[src/rtl/noc_pkg.sv]
// Port index constants and crossbar select helpers shared by allocator, crossbar and route compute.
// No logic; latency n/a.
// No flow control; constants only.
package noc_pkg;

    localparam int LOCAL = 0;
    localparam int X1    = 1;
    localparam int X2    = 2;
    localparam int Y1    = 3;
    localparam int Y2    = 4;

    typedef enum logic {
        OUT_IDLE   = 1'b0,
        OUT_LOCKED = 1'b1
    } out_state_e;

    // Crossbar select value meaning "no input drives this output".
    function automatic int sw_stop(input int num_ports);
        return num_ports;
    endfunction

endpackage

[src/rtl/rr_arbiter.sv]
// Round-robin arbiter: first request at or above ptr, wrapping modulo N.
// Latency: purely combinational.
// Backpressure: none; the caller decides whether the grant is taken.
module rr_arbiter #(
    parameter int N     = 5,
    parameter int IDX_W = 3
) (
    input  logic [N-1:0]     req,
    input  logic [IDX_W-1:0] ptr,
    output logic [N-1:0]     gnt_oh,
    output logic [IDX_W-1:0] gnt_idx,
    output logic             gnt_any
);

    logic [IDX_W-1:0] cur;

    function automatic int wrap(input int base, input int k);
        int s;
        s = base + k;
        if (s >= N) s = s - N;
        return s;
    endfunction

    always_comb begin
        gnt_oh  = '0;
        gnt_idx = '0;
        gnt_any = 1'b0;
        cur     = '0;
        for (int k = 0; k < N; k++) begin
            cur = IDX_W'(wrap(int'(ptr), k));
            if (!gnt_any && req[cur]) begin
                gnt_any     = 1'b1;
                gnt_oh[cur] = 1'b1;
                gnt_idx     = cur;
            end
        end
    end

endmodule

[src/rtl/switch_allocator_rr.sv]
// Wormhole switch allocator: per-output round-robin arbitration, output locked until tail crosses.
// Latency: request at edge t -> select/lock at t+1, first pop grant in cycle t+1.
// Backpressure: out_busy or en=0 suppresses port_grant; locks and pointers hold.
module switch_allocator_rr #(
    parameter int NUM_PORTS = 5,
    parameter int DST_W     = 3,
    parameter int SW_W      = $clog2(NUM_PORTS + 1)
) (
    input  logic                      clk,
    input  logic                      rst_n,
    input  logic                      en,
    input  logic [NUM_PORTS-1:0]      req_valid,
    input  logic [NUM_PORTS*DST_W-1:0] req_dst,
    input  logic [NUM_PORTS-1:0]      req_tail,
    input  logic [NUM_PORTS-1:0]      out_busy,
    output logic [NUM_PORTS-1:0]      port_grant,
    output logic [NUM_PORTS*SW_W-1:0] out_sw,
    output logic [NUM_PORTS-1:0]      out_lock,
    output logic                      err_dst
);
    import noc_pkg::*;

    localparam int PTR_W = (NUM_PORTS > 1) ? $clog2(NUM_PORTS) : 1;
    localparam logic [SW_W-1:0] SW_STOP = SW_W'(sw_stop(NUM_PORTS));

    out_state_e           state_q [NUM_PORTS];
    out_state_e           state_d [NUM_PORTS];
    logic [PTR_W-1:0]     owner_q [NUM_PORTS];
    logic [PTR_W-1:0]     owner_d [NUM_PORTS];
    logic [PTR_W-1:0]     ptr_q   [NUM_PORTS];
    logic [PTR_W-1:0]     ptr_d   [NUM_PORTS];
    logic [SW_W-1:0]      sw_q    [NUM_PORTS];
    logic [SW_W-1:0]      sw_d    [NUM_PORTS];

    logic [DST_W-1:0]     dst     [NUM_PORTS];
    logic [NUM_PORTS-1:0] cand    [NUM_PORTS];
    logic [NUM_PORTS-1:0] arb_oh  [NUM_PORTS];
    logic [PTR_W-1:0]     arb_idx [NUM_PORTS];
    logic [NUM_PORTS-1:0] arb_any;
    logic [NUM_PORTS-1:0] dst_bad;
    logic [NUM_PORTS-1:0] owned;
    logic [NUM_PORTS-1:0] taken;
    logic [NUM_PORTS-1:0] win;
    logic [NUM_PORTS-1:0] xfer;

    // Candidates exclude inputs already feeding some locked output.
    always_comb begin
        owned = '0;
        for (int o = 0; o < NUM_PORTS; o++) begin
            if (state_q[o] == OUT_LOCKED) owned[owner_q[o]] = 1'b1;
        end
        for (int i = 0; i < NUM_PORTS; i++) begin
            dst[i]     = req_dst[i*DST_W +: DST_W];
            dst_bad[i] = req_valid[i] & (32'(dst[i]) >= NUM_PORTS);
        end
        for (int o = 0; o < NUM_PORTS; o++) begin
            cand[o] = '0;
            for (int i = 0; i < NUM_PORTS; i++) begin
                cand[o][i] = req_valid[i] & (32'(dst[i]) == o) & ~owned[i];
            end
        end
    end

    for (genvar o = 0; o < NUM_PORTS; o++) begin : g_arb
        rr_arbiter #(
            .N     (NUM_PORTS),
            .IDX_W (PTR_W)
        ) u_arb (
            .req     (cand[o]),
            .ptr     (ptr_q[o]),
            .gnt_oh  (arb_oh[o]),
            .gnt_idx (arb_idx[o]),
            .gnt_any (arb_any[o])
        );
    end

    // Lower-indexed outputs claim contested inputs first; the loser keeps its pointer.
    always_comb begin
        taken      = '0;
        win        = '0;
        xfer       = '0;
        port_grant = '0;
        for (int o = 0; o < NUM_PORTS; o++) begin
            if (en && state_q[o] == OUT_IDLE && arb_any[o] && ~|(arb_oh[o] & taken)) begin
                win[o] = 1'b1;
                taken  = taken | arb_oh[o];
            end
            if (en && state_q[o] == OUT_LOCKED && req_valid[owner_q[o]] && !out_busy[o]) begin
                xfer[o]                = 1'b1;
                port_grant[owner_q[o]] = 1'b1;
            end
        end
    end

    always_comb begin
        for (int o = 0; o < NUM_PORTS; o++) begin
            state_d[o] = state_q[o];
            owner_d[o] = owner_q[o];
            ptr_d[o]   = ptr_q[o];
            sw_d[o]    = sw_q[o];
            case (state_q[o])
                OUT_IDLE: begin
                    if (win[o]) begin
                        state_d[o] = OUT_LOCKED;
                        owner_d[o] = arb_idx[o];
                        sw_d[o]    = SW_W'(arb_idx[o]);
                        ptr_d[o]   = (32'(arb_idx[o]) == NUM_PORTS - 1) ? '0
                                                                        : arb_idx[o] + PTR_W'(1);
                    end
                end
                OUT_LOCKED: begin
                    if (xfer[o] && req_tail[owner_q[o]]) begin
                        state_d[o] = OUT_IDLE;
                        sw_d[o]    = SW_STOP;
                    end
                end
            endcase
        end
    end

    always_ff @(posedge clk or negedge rst_n) begin
        if (!rst_n) begin
            for (int o = 0; o < NUM_PORTS; o++) begin
                state_q[o] <= OUT_IDLE;
                owner_q[o] <= '0;
                ptr_q[o]   <= '0;
                sw_q[o]    <= SW_STOP;
            end
            err_dst <= 1'b0;
        end else if (en) begin
            for (int o = 0; o < NUM_PORTS; o++) begin
                state_q[o] <= state_d[o];
                owner_q[o] <= owner_d[o];
                ptr_q[o]   <= ptr_d[o];
                sw_q[o]    <= sw_d[o];
            end
            if (|dst_bad) err_dst <= 1'b1;
        end
    end

    always_comb begin
        out_sw   = '0;
        out_lock = '0;
        for (int o = 0; o < NUM_PORTS; o++) begin
            out_sw[o*SW_W +: SW_W] = sw_q[o];
            out_lock[o]            = (state_q[o] == OUT_LOCKED);
        end
    end

endmodule

[config.mk]
export PLATFORM = ihp-sg13g2
export DESIGN_NAME = switch_allocator_rr
export DESIGN_NICKNAME = d
export VERILOG_FILES = /design/src/rtl/noc_pkg.sv /design/src/rtl/rr_arbiter.sv /design/src/rtl/switch_allocator_rr.sv
export SDC_FILE = /design/constraint.sdc
export NUM_CORES = 1
export LEC_CHECK = 0
export BUFFER_PORTS_ARGS = -buffer_cell sg13g2_buf_2
export CAP_MARGIN = 20
export CORE_MARGIN = 20
export CORE_UTILIZATION = 40
export CTS_CLUSTER_DIAMETER = 200
export DETAILED_ROUTE_END_ITERATION = 12
export RECOVER_POWER = 50
export SLEW_MARGIN = 20
export SYNTH_ARGS = -nofsm -noshare
export SYNTH_HDL_FRONTEND = slang
export SYNTH_SLANG_ARGS = --single-unit
export TNS_END_PERCENT = 5
[constraint.sdc]
create_clock -name clk -period 5.6 [get_ports clk]
set_clock_uncertainty 0.05 [all_clocks]
set_input_delay 0.56 -clock clk [delete_from_list [all_inputs] [get_ports clk]]
set_output_delay 0.56 -clock clk [all_outputs]
set_load 0.01 [all_outputs]
==> results of run 1 <==
-- metrics by stage --
stage | setup slack (ns) | utilization [%] | hold slack (ns) | power (µW) | cells
2_1_floorplan | 3.198 | - | 0.2167 | 2200 | 1065
3_3_place_gp | 2.693 | 40.70 | 0.2279 | 2498 | 1069
3_5_place_dp | 2.626 | 40.70 | 0.2290 | 2501 | 1069
4_1_cts | 2.758 | 41.51 | 0.2423 | 2738 | 1083
5_1_grt | 2.489 | 41.37 | 0.2567 | 2968 | 1083
6_report | 2.695 | 41.37 | 0.2386 | 2758 | 1083
-- cell families (layout without fill, tap and decap cells) --
kind of cell | after synthesis | after routing | share of synthesized area [%]
simple gates | 526 | 526 | 39.32
compound gates | 282 | 282 | 23.94
buf+inv | 177 | 195 | 11.77
xor+xnor | 7 | 7 | 0.8344
flops | 51 | 51 | 20.52
mux | 22 | 22 | 3.621
-- report_power, final --
part | switching [µW] | total [µW] | internal (µW)
Sequential | 123 | 828 | 705
Combinational | 1060 | 1700 | 639
Clock | 105 | 228 | 121
-- tightest hold or removal path: cells and delay by family, from the launching register on --
family / cells / cell delay, ns
flops: 1 / 0.17
simple gates: 2 / 0.08
-- cells in the final DEF (no fill, tap or decap) --
cell	count
nor2_1	108
o21ai_1	103
nand2_1	92
buf_1	89
a22oi_1	68
nand3_1	63
a21oi_1	63
inv_1	62
dfrbpq_1	51
and2_1	35
nor3_1	35
buf_2	35
nand4_1	32
a221oi_1	31
nand2b_1	31
nor2b_1	29
and4_1	20
or2_1	19
mux2_1	19
a21o_1	14
and3_1	14
nor2b_2	10
nand3b_1	9
or3_1	9
buf_8	9
nor4_1	8
xnor2_1	6
nor2_2	4
or4_1	4
a21oi_2	3
mux4_1	2
nand2_2	2
nor3_2	1
mux2_2	1
or3_2	1
xor2_1	1
-- worst paths after layout --
| path | startpoint | endpoint | slack (ns) | cells past startpoint |
|---|---|---|---|---|
| setup / recovery | owner_q[1]$_DFFE_PN0P_ | ptr_q[6]$_DFFE_PN0P_ | 2.70 | 13 |
| hold / removal | owner_q[13]$_DFFE_PN0P_ | owner_q[13]$_DFFE_PN0P_ | 0.24 | 2 |
| setup reg to reg | owner_q[1]$_DFFE_PN0P_ | ptr_q[6]$_DFFE_PN0P_ | 2.70 | 13 |
| hold reg to reg | owner_q[13]$_DFFE_PN0P_ | owner_q[13]$_DFFE_PN0P_ | 0.24 | 2 |
| max in group asynchronous | rst_n | out_sw[11]$_DFFE_PN1P_ | 4.11 | 4 |
| min in group asynchronous | rst_n | out_sw[1]$_DFFE_PN0P_ | 0.60 | 1 |
-- layer usage --
metal	GRT usage, %	part of all wire, %
Metal2	21.15	48
Metal4	0.2715	7.4
Metal3	14.00	45
Metal5	0	0.15
-- state kept, by name (all words and copies together), names as in the netlist --
register  count
out_sw       15
owner_q      15
ptr_q        15
out_lock      5
err_dst       1
-- area by class of cell --
cell class / instances / share of cell area [%]
clock buffer: 9 / 1.732
clock inverter: 5 / 0.2220
inverter: 57 / 2.531
multi-input combinational: 837 / 67.28
sequential: 51 / 20.38
timing repair buffer: 124 / 7.859
==> key figures, run 1 <==
Critical path
  • CP max stage cell: a221oi_1
  • Worst Path Required: 5.61 ns
  • CP delay by family, top: simple AND/OR/NAND/NOR gates
  • Crit-path cells: buf_1, nor2b_2, a22oi_1, and4_1, mux2_2, a221oi_1, nand3_1, nand3b_1, o21ai_1, or2_1, buf_1, or3_2, o21ai_1
  • Critical path class: reg2reg
  • Arr. time, crit path: 2.91 ns
  • Startpoint types: flop
  • Crit-path max cell delay: 0.35 ns
  • Crit Path Max Fanout: 8
  • CP Capture Type: flop
  • WP buf/inv: 2

Clock tree
  • Root buf cell: buf_8
  • CTS tree: done
  • CTS-repair resized insts: 0
  • TritonCTS sink count: 51
  • Clk slew on worst S/H paths: 0.03 ns
  • Number of post-CTS setup repair buffers: 0
  • Number of CTS-inserted buffers: 9
  • Worst-Skew Late Latency: 0.19 ns
  • H-tree depth: 3
  • Clock Path Buffers: 2
  • Cts hold-fix bufs: 0

Placed design
  • Dpl cell area: 12060 µm²
  • Port buffer count: 58
  • DP Wirelength: 24.34 mm
  • Gpl congestion: 0.5206

Timing
  • Setup Viol. Count Final: 0
  • Setup_tns: 0 ns
  • Worst slew pin tran: 0.5524 ns
  • Endpoints failing hold: 0
  • Fin crit share: 51.87%
  • F_max: 0.3443 GHz
  • Tmin final: 2.905 ns
  • Max-fanout violation count: 0
  • RSZ-0062 raised after global routing: no
  • Slew Limit Fails: 0
  • Relative max-transition margin: 77.97%

Die
  • DIE AREA: 46010 µm²
  • Die W: 214.5 µm
  • Starting Density: 41.10%
  • Num rows: 45
  • # IOs: 59
  • Die height: 214.5 µm
  • Core footprint: 29640 µm²
  • Tap Cells: 0

Route
  • Antenna viol nets, final: 0
  • DRT Wirelength: 30.36 mm
  • First DRT Iteration DRCs: 635
  • Metal2 WL: 14.56 mm
  • Metal3 WL: 13.52 mm
  • Drt drc: 0
  • Vias: 7885
  • Metal4 WL post-DR: 2.247 mm
  • Drt wl/cell: 28.04 µm
  • Vias per inst: 7.281
  • Drt pass-1 iters: 5

Final layout
  • Ratio of cells with drive above 1 in the final layout: 6.094%
  • Filler cells: 1977
  • Nets: 1113
  • Register Area: 2498 µm²
  • Post-route cell area: 12260 µm²
  • Diode count: 0
  • Area of the multi-input gates: 8248 µm²
  • Layout area overhead: 0.6554%

Global route
  • Number of global-route vias before repair: 7408
  • First-pass GRT wire length: 46.79 mm
  • Initial antenna violation count: 0
  • Gr usage total: 8.657%
  • Pin count of the biggest net entering global routing: 9
  • Remaining global-route overflow: 0

Synth
  • Synth area leaders: dfrbpq_1, o21ai_1, nor2_1
  • Syn Area/Cell: 11.44 µm²
  • Post-synth top cells: nor2_1, o21ai_1, nand2_1
  • Seq cells post-synth: 51
  • Netlist Area Pre-Place: 12180 µm²
  • Cells after Synth: 1065
  • Top_reg_cell synth: dfrbpq_1
  • Top cell type by total area after synthesis: dfrbpq_1
  • Share of the yosys chip area belonging to registers: 20.52%
  • Synth top area share: 20.52%
  • Post-Syn Nets: 1098
  • Synth cell types: 38
  • Synthesis Warnings: 1
  • Top-count cell post-synth: nor2_1

Pwr
  • Power density over the cells: 225.0 nW/µm²
  • Leak: 1.119 µW
  • VDD IR max: 0.003159 V

Status
  • Status: finished, final reports clean

Flow run
  • Max-Cap Viols: 0

Hold path
  • Hold/Removal Path Class: reg2reg
No activity file was read; power rests on OpenSTA's default activity.
==> run 2, diff against run 1 <==
==> constraint.sdc (replaced) <==
create_clock -name clk -period 2.54 [get_ports clk]
set_clock_uncertainty 0.05 [all_clocks]
set_input_delay 0.254 -clock clk [delete_from_list [all_inputs] [get_ports clk]]
set_output_delay 0.254 -clock clk [all_outputs]
set_load 0.01 [all_outputs]
==> run 2 against run 1 <==
  * Global-route usage is 0.25 points higher
  * Largest power group unchanged
  * Non-clock buffer count increased by 51
  * Critical path depth did not move
  * Hold slack worse by 0.0025 ns
  * Highest routed layer unchanged
  * Core utilization increased by 1.5 points
  * Maximum frequency grew 20%
  * Sequential share of layout area decreased by 0.69 points
  * Wire length is 2.4% higher
  * Combinational power up 130%
==> key figures, run 2 (synthesis gave the netlist of run 1 again) <==
Status
  • Status: finished, final reports clean

Critical path
  • CP Capture Type: flop
  • Origin of the worst setup path: out_lock[2]$_DFFE_PN0P_
  • Reg2Reg Depth: 13 (unchanged)
  • Crit Path Max Fanout: 8 (unchanged)
  • FF-to-FF End: ptr_q[10]$_DFFE_PN0P_
  • CP max stage cell: and4_1
  • Critical path class: reg2reg
  • FF-to-FF Start: out_lock[2]$_DFFE_PN0P_
  • Crit path to: ptr_q[10]$_DFFE_PN0P_
  • WP buf/inv: 2 (unchanged)
  • CP most frequent cell: a221oi_1
  • Worst R2R Setup Slack: 0.12 ns (-2.57 ns)
  • Startpoint types: flop
  • Crit path depth: 13 (unchanged)
  • Arr. time, crit path: 2.42 ns (-0.49 ns)
  • Worst Path Required: 2.55 ns (-3.06 ns)
  • Crit-path cells: nor2b_2, a221oi_1, buf_1, and4_1, o21ai_1, a221oi_1, a21oi_1, nor3_2, mux2_1, a221oi_1, buf_2, xnor2_1, a21oi_1
  • Crit-path max cell delay: 0.31 ns (-0.04 ns)
  • CP delay by family, top: compound AO/OA/AOI/OAI gates

Placed design
  • DP Wirelength: 25.17 mm (+3.4%)
  • Port buffer count: 58 (unchanged)
  • Placed Cells: 1111 (+3.9%)
  • Gpl congestion: 0.5181 (-0.48%)

Final layout
  • Filler cells: 1947 (-1.5%)
  • Diode count: 0 (unchanged)
  • Post-Layout Cell Count: 1134 (+4.7%)
  • Nets: 1164 (+4.6%)
  • Commonest non-fill, non-tap cell in the layout: buf_1
  • Ratio of cells with drive above 1 in the final layout: 7.407% (+1.3 points)
  • Layout area overhead: 4.275%
  • Most frequent cells in the layout: buf_1, nor2_1, o21ai_1, nand2_1, a22oi_1

Route
  • Drt drc: 0 (unchanged)
  • Vias: 8078 (+2.4%)
  • First DRT Iteration DRCs: 566 (-11%)
  • Drt wl/cell: 27.43 µm (-2.2%)
  • Antenna viol nets, final: 0 (unchanged)
  • Drt pass-1 iters: 5 (unchanged)
  • Vias per inst: 7.123 (-2.2%)
  • DRT Wirelength: 31.10 mm (+2.4%)

Global route
  • Pin count of the biggest net entering global routing: 9 (unchanged)
  • Gr usage total: 8.910% (+0.25 points)
  • Grt peak-use layer: Metal2
  • Number of global-route vias before repair: 7520 (+1.5%)
  • Global routing usage on Metal4: 0.4654% (+0.19 points)
  • Remaining global-route overflow: 0 (unchanged)
  • First-pass GRT wire length: 48.04 mm (+2.7%)
  • Initial antenna violation count: 0 (unchanged)
  • Metal3 global-route usage: 13.97% (-0.030 points)
  • Metal2 Usage GRT: 22.04% (+0.89 points)

Die
  • Die W: 214.5 µm (unchanged)
  • Die height: 214.5 µm (unchanged)
  • Core footprint: 29640 µm² (unchanged)
  • Starting Density: 41.10% (unchanged)
  • # IOs: 59 (unchanged)
  • Tap Cells: 0 (unchanged)
  • DIE AREA: 46010 µm² (unchanged)
  • Num rows: 45 (unchanged)

Clock tree
  • Cts hold-fix bufs: 0 (unchanged)
  • Number of CTS-inserted buffers: 9 (unchanged)
  • Clock Path Buffers: 2 (unchanged)
  • CTS tree: done
  • Worst-Skew Late Latency: 0.19 ns (about the same)
  • TritonCTS sink count: 51 (unchanged)
  • Clk slew on worst S/H paths: 0.03 ns (about the same)
  • Root buf cell: buf_8
  • H-tree depth: 3 (unchanged)

Timing
  • F_max: 0.4137 GHz (+20%)
  • Relative max-transition margin: 83.99% (+6.0 points)
  • Setup Viol. Count Final: 0 (unchanged)
  • Tmin final: 2.417 ns (-0.4878 ns)
  • Endpoints failing hold: 0 (unchanged)
  • Worst slew pin tran: 0.4014 ns (-0.1510 ns)
  • Final hold slack: 0.2361 ns (-0.002480 ns)
  • RSZ-0062 raised after global routing: yes
  • Fin crit share: 95.16% (+43 points)
  • Max-fanout violation count: 0 (unchanged)
  • Slew Limit Fails: 0 (unchanged)

Pwr
  • Leak: 1.094 µW (-2.2%)
  • Power density over the cells: 490.8 nW/µm² (+120%)
  • VDD IR max: 0.004727 V (+50%)

Hold path
  • Hold/Removal Path Class: reg2reg

Flow run
  • Max-Cap Viols: 0 (unchanged)
==> run 2: changes by cell type in the layout (fill, tap and decap cells not counted), moves of 3 or more <==
cell,delta
buf_2,+9
buf_1,+41
nor4_2,+3
nor4_1,-3
==> run 2: worst min path at each step <==
stage                                 from                      to  slack (ns)  depth (start not counted)
floorplan           out_sw[14]$_DFFE_PN1P_  out_sw[14]$_DFFE_PN1P_        0.22                          2
global placement       err_dst$_DFFE_PN0P_     err_dst$_DFFE_PN0P_        0.23                          1
detailed placement     err_dst$_DFFE_PN0P_     err_dst$_DFFE_PN0P_        0.23                          1
CTS                    err_dst$_DFFE_PN0P_     err_dst$_DFFE_PN0P_        0.24                          1
global route           err_dst$_DFFE_PN0P_     err_dst$_DFFE_PN0P_        0.26                          1
finish              out_sw[14]$_DFFE_PN1P_  out_sw[14]$_DFFE_PN1P_        0.24                          2
==> run 2: per-layer routing <==
metal / wire length [µm] / vias to the layer above
Metal3: 13810 / 428
Metal4: 2367 / 14
Metal5: 111 / -
Metal2: 14820 / 3701
Metal1: - / 3935
==> run 2: tightest hold or removal path, stage by stage (launching register included) <==
cell	delay [ns]
dfrbpq_1	0.18
nand3_1	0.04
o21ai_1	0.04
==> run 2: what timing repair did <==
item | CTS | global route
endpoints found under the hold margin | 0 | 0
setup buffers | 0 | 9
resized for setup | 0 | 10
setup endpoints to repair | 0 | 35
==> run 2: report_power, final <==
group	switching, µW	internal, µW
clock network	222	267
registers	272	1560
logic	2400	1520
==> run 2: metrics by stage <==
step | total power, µW | utilization, % | setup TNS [ns] | instance area, µm² | setup slack (ns)
2_1_floorplan | 4849 | - | 0 | 12180 | 0.3769
3_3_place_gp | 5590 | 41.73 | 0 | 12370 | 0.1314
3_5_place_dp | 5599 | 41.73 | 0 | 12370 | 0.1157
4_1_cts | 6108 | 42.54 | 0 | 12610 | 0.1018
5_1_grt | 6716 | 42.85 | -0.03504 | 12700 | -0.01233
6_report | 6234 | 42.85 | 0 | 12700 | 0.1230
==> run 2: layout make-up <==
class	count	area, µm²	area share (%)
multi-input combinational	837	8294	65.30
timing repair buffer	175	1357	10.69
clock inverter	5	27.22	0.2143
clock buffer	9	212.3	1.671
inverter	57	310.3	2.443
sequential	51	2500	19.69
==> run 3, diff against run 2 <==
--- a/config.mk
+++ b/config.mk
@@ -7,10 +7,10 @@
 export LEC_CHECK = 0
 export BUFFER_PORTS_ARGS = -buffer_cell sg13g2_buf_2
 export CAP_MARGIN = 20
-export CORE_MARGIN = 20
 export CORE_UTILIZATION = 40
 export CTS_CLUSTER_DIAMETER = 200
 export DETAILED_ROUTE_END_ITERATION = 12
+export GPL_TIMING_DRIVEN = 0
 export RECOVER_POWER = 50
 export SLEW_MARGIN = 20
 export SYNTH_ARGS = -nofsm -noshare
==> run 3 against run 2 <==
  * Wire length increased by 6.1%
  * Maximum frequency down 1.9%
  * Die area is 4.6% lower
  * Core utilization increased by 3.6 points
  * Combinational power rose by 20%
  * Sequential share of layout area shrank 1.5 points
  * Clock power increased by 4.5%
  * Hold slack improved by 0.0034 ns
  * Total power grew 10%
  * Critical endpoint is now ptr_q[7]$_DFFE_PN0P_
  * Largest cell class unchanged
  * Highest routed layer unchanged
==> key figures, run 3 (synthesis gave the netlist of run 1 again) <==
Critical path
  • Critical path class: reg2reg
  • Worst Path Required: 2.55 ns (about the same)
  • WP buf/inv: 9 (+7)
  • Crit-path max cell delay: 0.19 ns (-0.12 ns)
  • CP max stage cell: dfrbpq_2
  • Arr. time, crit path: 2.47 ns (+0.05 ns)
  • CP delay by family, top: buffers and inverters
  • Crit Path Max Fanout: 8 (unchanged)
  • Worst R2R Setup Slack: 0.08 ns (-0.05 ns)
  • Reg2Reg Depth: 19 (+6)
  • FF-to-FF Start: owner_q[13]$_DFFE_PN0P_
  • Startpoint types: flop
  • FF-to-FF End: ptr_q[7]$_DFFE_PN0P_
  • CP Capture Type: flop
  • Crit-path cells: buf_8, buf_4, nor2b_2, buf_2, a22oi_1, and4_1, buf_4, mux2_2, a221oi_1, buf_2, nand3_1, nand3b_1, buf_1, buf_1, buf_1, o21ai_1, buf_2, xnor2_1, o21ai_1

Pwr
  • Sequential share of power: 24.0% (-5.3 points)
  • Leak: 1.041 µW (-4.9%)
  • NetSw: 3091 µW (+6.9%)
  • Sw frac: 44.96% (-1.4 points)
  • Logic gate share of total power: 68.5% (+5.7 points)
  • Clock network fraction of total power: 7.4% (-0.5 points)
  • Power density over the cells: 499.4 nW/µm² (+1.7%)
  • VDD IR max: 0.01228 V (+160%)
  • Internal Dissipation: 3784 µW (+13%)

Hold path
  • WHS Endpoint: out_sw[7]$_DFFE_PN0P_
  • Hold path startpoint: out_sw[7]$_DFFE_PN0P_
  • Hold/Removal Path Class: reg2reg
  • Hold Path Depth: 2 (unchanged)

Global route
  • Pin count of the biggest net entering global routing: 9 (unchanged)
  • Gr usage total: 9.684% (+0.77 points)
  • Number of global-route vias before repair: 7943 (+5.6%)
  • Initial antenna violation count: 0 (unchanged)
  • Remaining global-route overflow: 0 (unchanged)
  • First-pass GRT wire length: 50.65 mm (+5.4%)

Final layout
  • Diode count: 0 (unchanged)
  • Layout area overhead: 13.05%
  • Filler cells: 1920 (-1.4%)
  • Ratio of cells with drive above 1 in the final layout: 11.93% (+4.5 points)
  • Nets: 1254 (+7.7%)
  • Most frequent cells in the layout: buf_1, nor2_1, o21ai_1, nand2_1, a22oi_1
  • Post-Layout Cell Count: 1224 (+7.9%)
  • Commonest non-fill, non-tap cell in the layout: buf_1
  • Final core area utilization: 46.46% (+3.6 points)

Clock tree
  • Cts hold-fix bufs: 0 (unchanged)
  • CTS tree: done
  • Clk slew on worst S/H paths: 0.03 ns (about the same)
  • Clock Path Buffers: 2 (unchanged)
  • TritonCTS sink count: 51 (unchanged)
  • Root buf cell: buf_8
  • H-tree depth: 3 (unchanged)
  • Number of CTS-inserted buffers: 9 (unchanged)
  • Worst-Skew Late Latency: 0.20 ns (about the same)

Die
  • Starting Density: 41.10% (unchanged)
  • Num rows: 45 (unchanged)
  • Die height: 209.5 µm (-2.3%)
  • # IOs: 59 (unchanged)
  • DIE AREA: 43890 µm² (-4.6%)
  • Die W: 209.5 µm (-2.3%)
  • Core footprint: 29640 µm² (unchanged)
  • Tap Cells: 0 (unchanged)

Route
  • Antenna viol nets, final: 0 (unchanged)
  • Vias: 8514 (+5.4%)
  • DRT Wirelength: 33.00 mm (+6.1%)
  • First DRT Iteration DRCs: 734 (+30%)
  • Drt wl/cell: 26.96 µm (-1.7%)
  • Drt drc: 0 (unchanged)
  • Drt pass-1 iters: 5 (unchanged)
  • Vias per inst: 6.956 (-2.4%)

Timing
  • Slew Limit Fails: 0 (unchanged)
  • Endpoints failing hold: 0 (unchanged)
  • RSZ-0062 raised after global routing: yes
  • Fin crit share: 97.03% (+1.9 points)
  • Tmin final: 2.464 ns (+0.04750 ns)
  • Relative max-transition margin: 85.18% (+1.2 points)
  • Setup Viol. Count Final: 0 (unchanged)
  • Worst slew pin tran: 0.3715 ns (-0.02994 ns)
  • F_max: 0.4058 GHz (-1.9%)
  • Max-fanout violation count: 0 (unchanged)

Placed design
  • Port buffer count: 51 (-12%)
  • DP Wirelength: 25.55 mm (+1.5%)
  • Placed Cells: 1171 (+5.4%)
  • Gpl congestion: 0.5089 (-1.8%)

Flow run
  • Max-Cap Viols: 0 (unchanged)

Status
  • Status: finished, final reports clean
[run 3: worst reg2reg max path, delay by kind of cell (launching register included)]
kind                   cells  stage delay [ns]
buffers and inverters      9             0.88
AO/OA/AOI/OAI              4             0.46
XOR/XNOR                   1             0.07
multiplexers               1             0.15
flip-flops                 1             0.19
AND/OR/NAND/NOR            4             0.55
[run 3: stage by stage]
stage          worst slack [ns]     TNS [ns]  hold slack, ns  total power (µW)  area (µm²)
6_report                0.07555            0          0.2395              6876       13770
5_1_grt                -0.01670     -0.05425          0.2567              7344       13770
4_1_cts             -0.00006972  -0.00006972          0.2454              6561       13470
3_5_place_dp            -0.4031       -5.545          0.2347              5937       13040
3_3_place_gp           -0.07554      -0.2242          0.2294              5784       12640
2_1_floorplan            0.3769            0          0.2167              4849       12180
[run 3: per-layer routing]
layer   global-route usage [%]  vias to the layer above  wire, µm
Metal1                       -                     4112         -
Metal2                   23.80                     3939     15820
Metal3                   15.53                      446     14630
Metal4                  0.2402                       17      2402
Metal5                 0.06293                        -       147
[run 3: power by group through the flow]
stage | Combinational [µW] | Clock [µW] | Sequential, µW
2_1_floorplan | 3200 | 0 | 1650
3_3_place_gp | 4130 | 0 | 1660
3_5_place_dp | 4270 | 0 | 1660
4_1_cts | 4390 | 524 | 1650
5_1_grt | 5120 | 554 | 1670
6_report | 4710 | 512 | 1650
[run 3: final cells by class]
cell class / count / area [µm²] / area share, %
Multi-Input combinational cell: 837 / 8323 / 60.44
Sequential cell: 51 / 2502 / 18.17
Timing Repair Buffer: 154 / 1317 / 9.566
Buffer: 111 / 1078 / 7.827
Inverter: 57 / 310.3 / 2.253
Clock buffer: 9 / 212.3 / 1.542
Clock inverter: 5 / 27.22 / 0.1977
[run 3: worst max path at each step]
stage                                  from                     end  slack, ns  cells past startpoint
CTS                  owner_q[1]$_DFFE_PN0P_  owner_q[8]$_DFFE_PN0P_   -0.00007                     18
global route        owner_q[13]$_DFFE_PN0P_    ptr_q[7]$_DFFE_PN0P_      -0.02                     19
finish              owner_q[13]$_DFFE_PN0P_    ptr_q[7]$_DFFE_PN0P_       0.08                     19
detailed placement   owner_q[1]$_DFFE_PN0P_  owner_q[8]$_DFFE_PN0P_      -0.40                     18
global placement               req_valid[1]   ptr_q[10]$_DFFE_PN0P_      -0.08                     13
floorplan           out_lock[2]$_DFFE_PN0P_    ptr_q[6]$_DFFE_PN0P_       0.38                     16
[run 3: repair_timing]
action,4_1_cts,5_1_grt
setup buffers,19,30
gates resized for setup,15,42
endpoints found under the setup margin,38,46
pin swaps,11,30
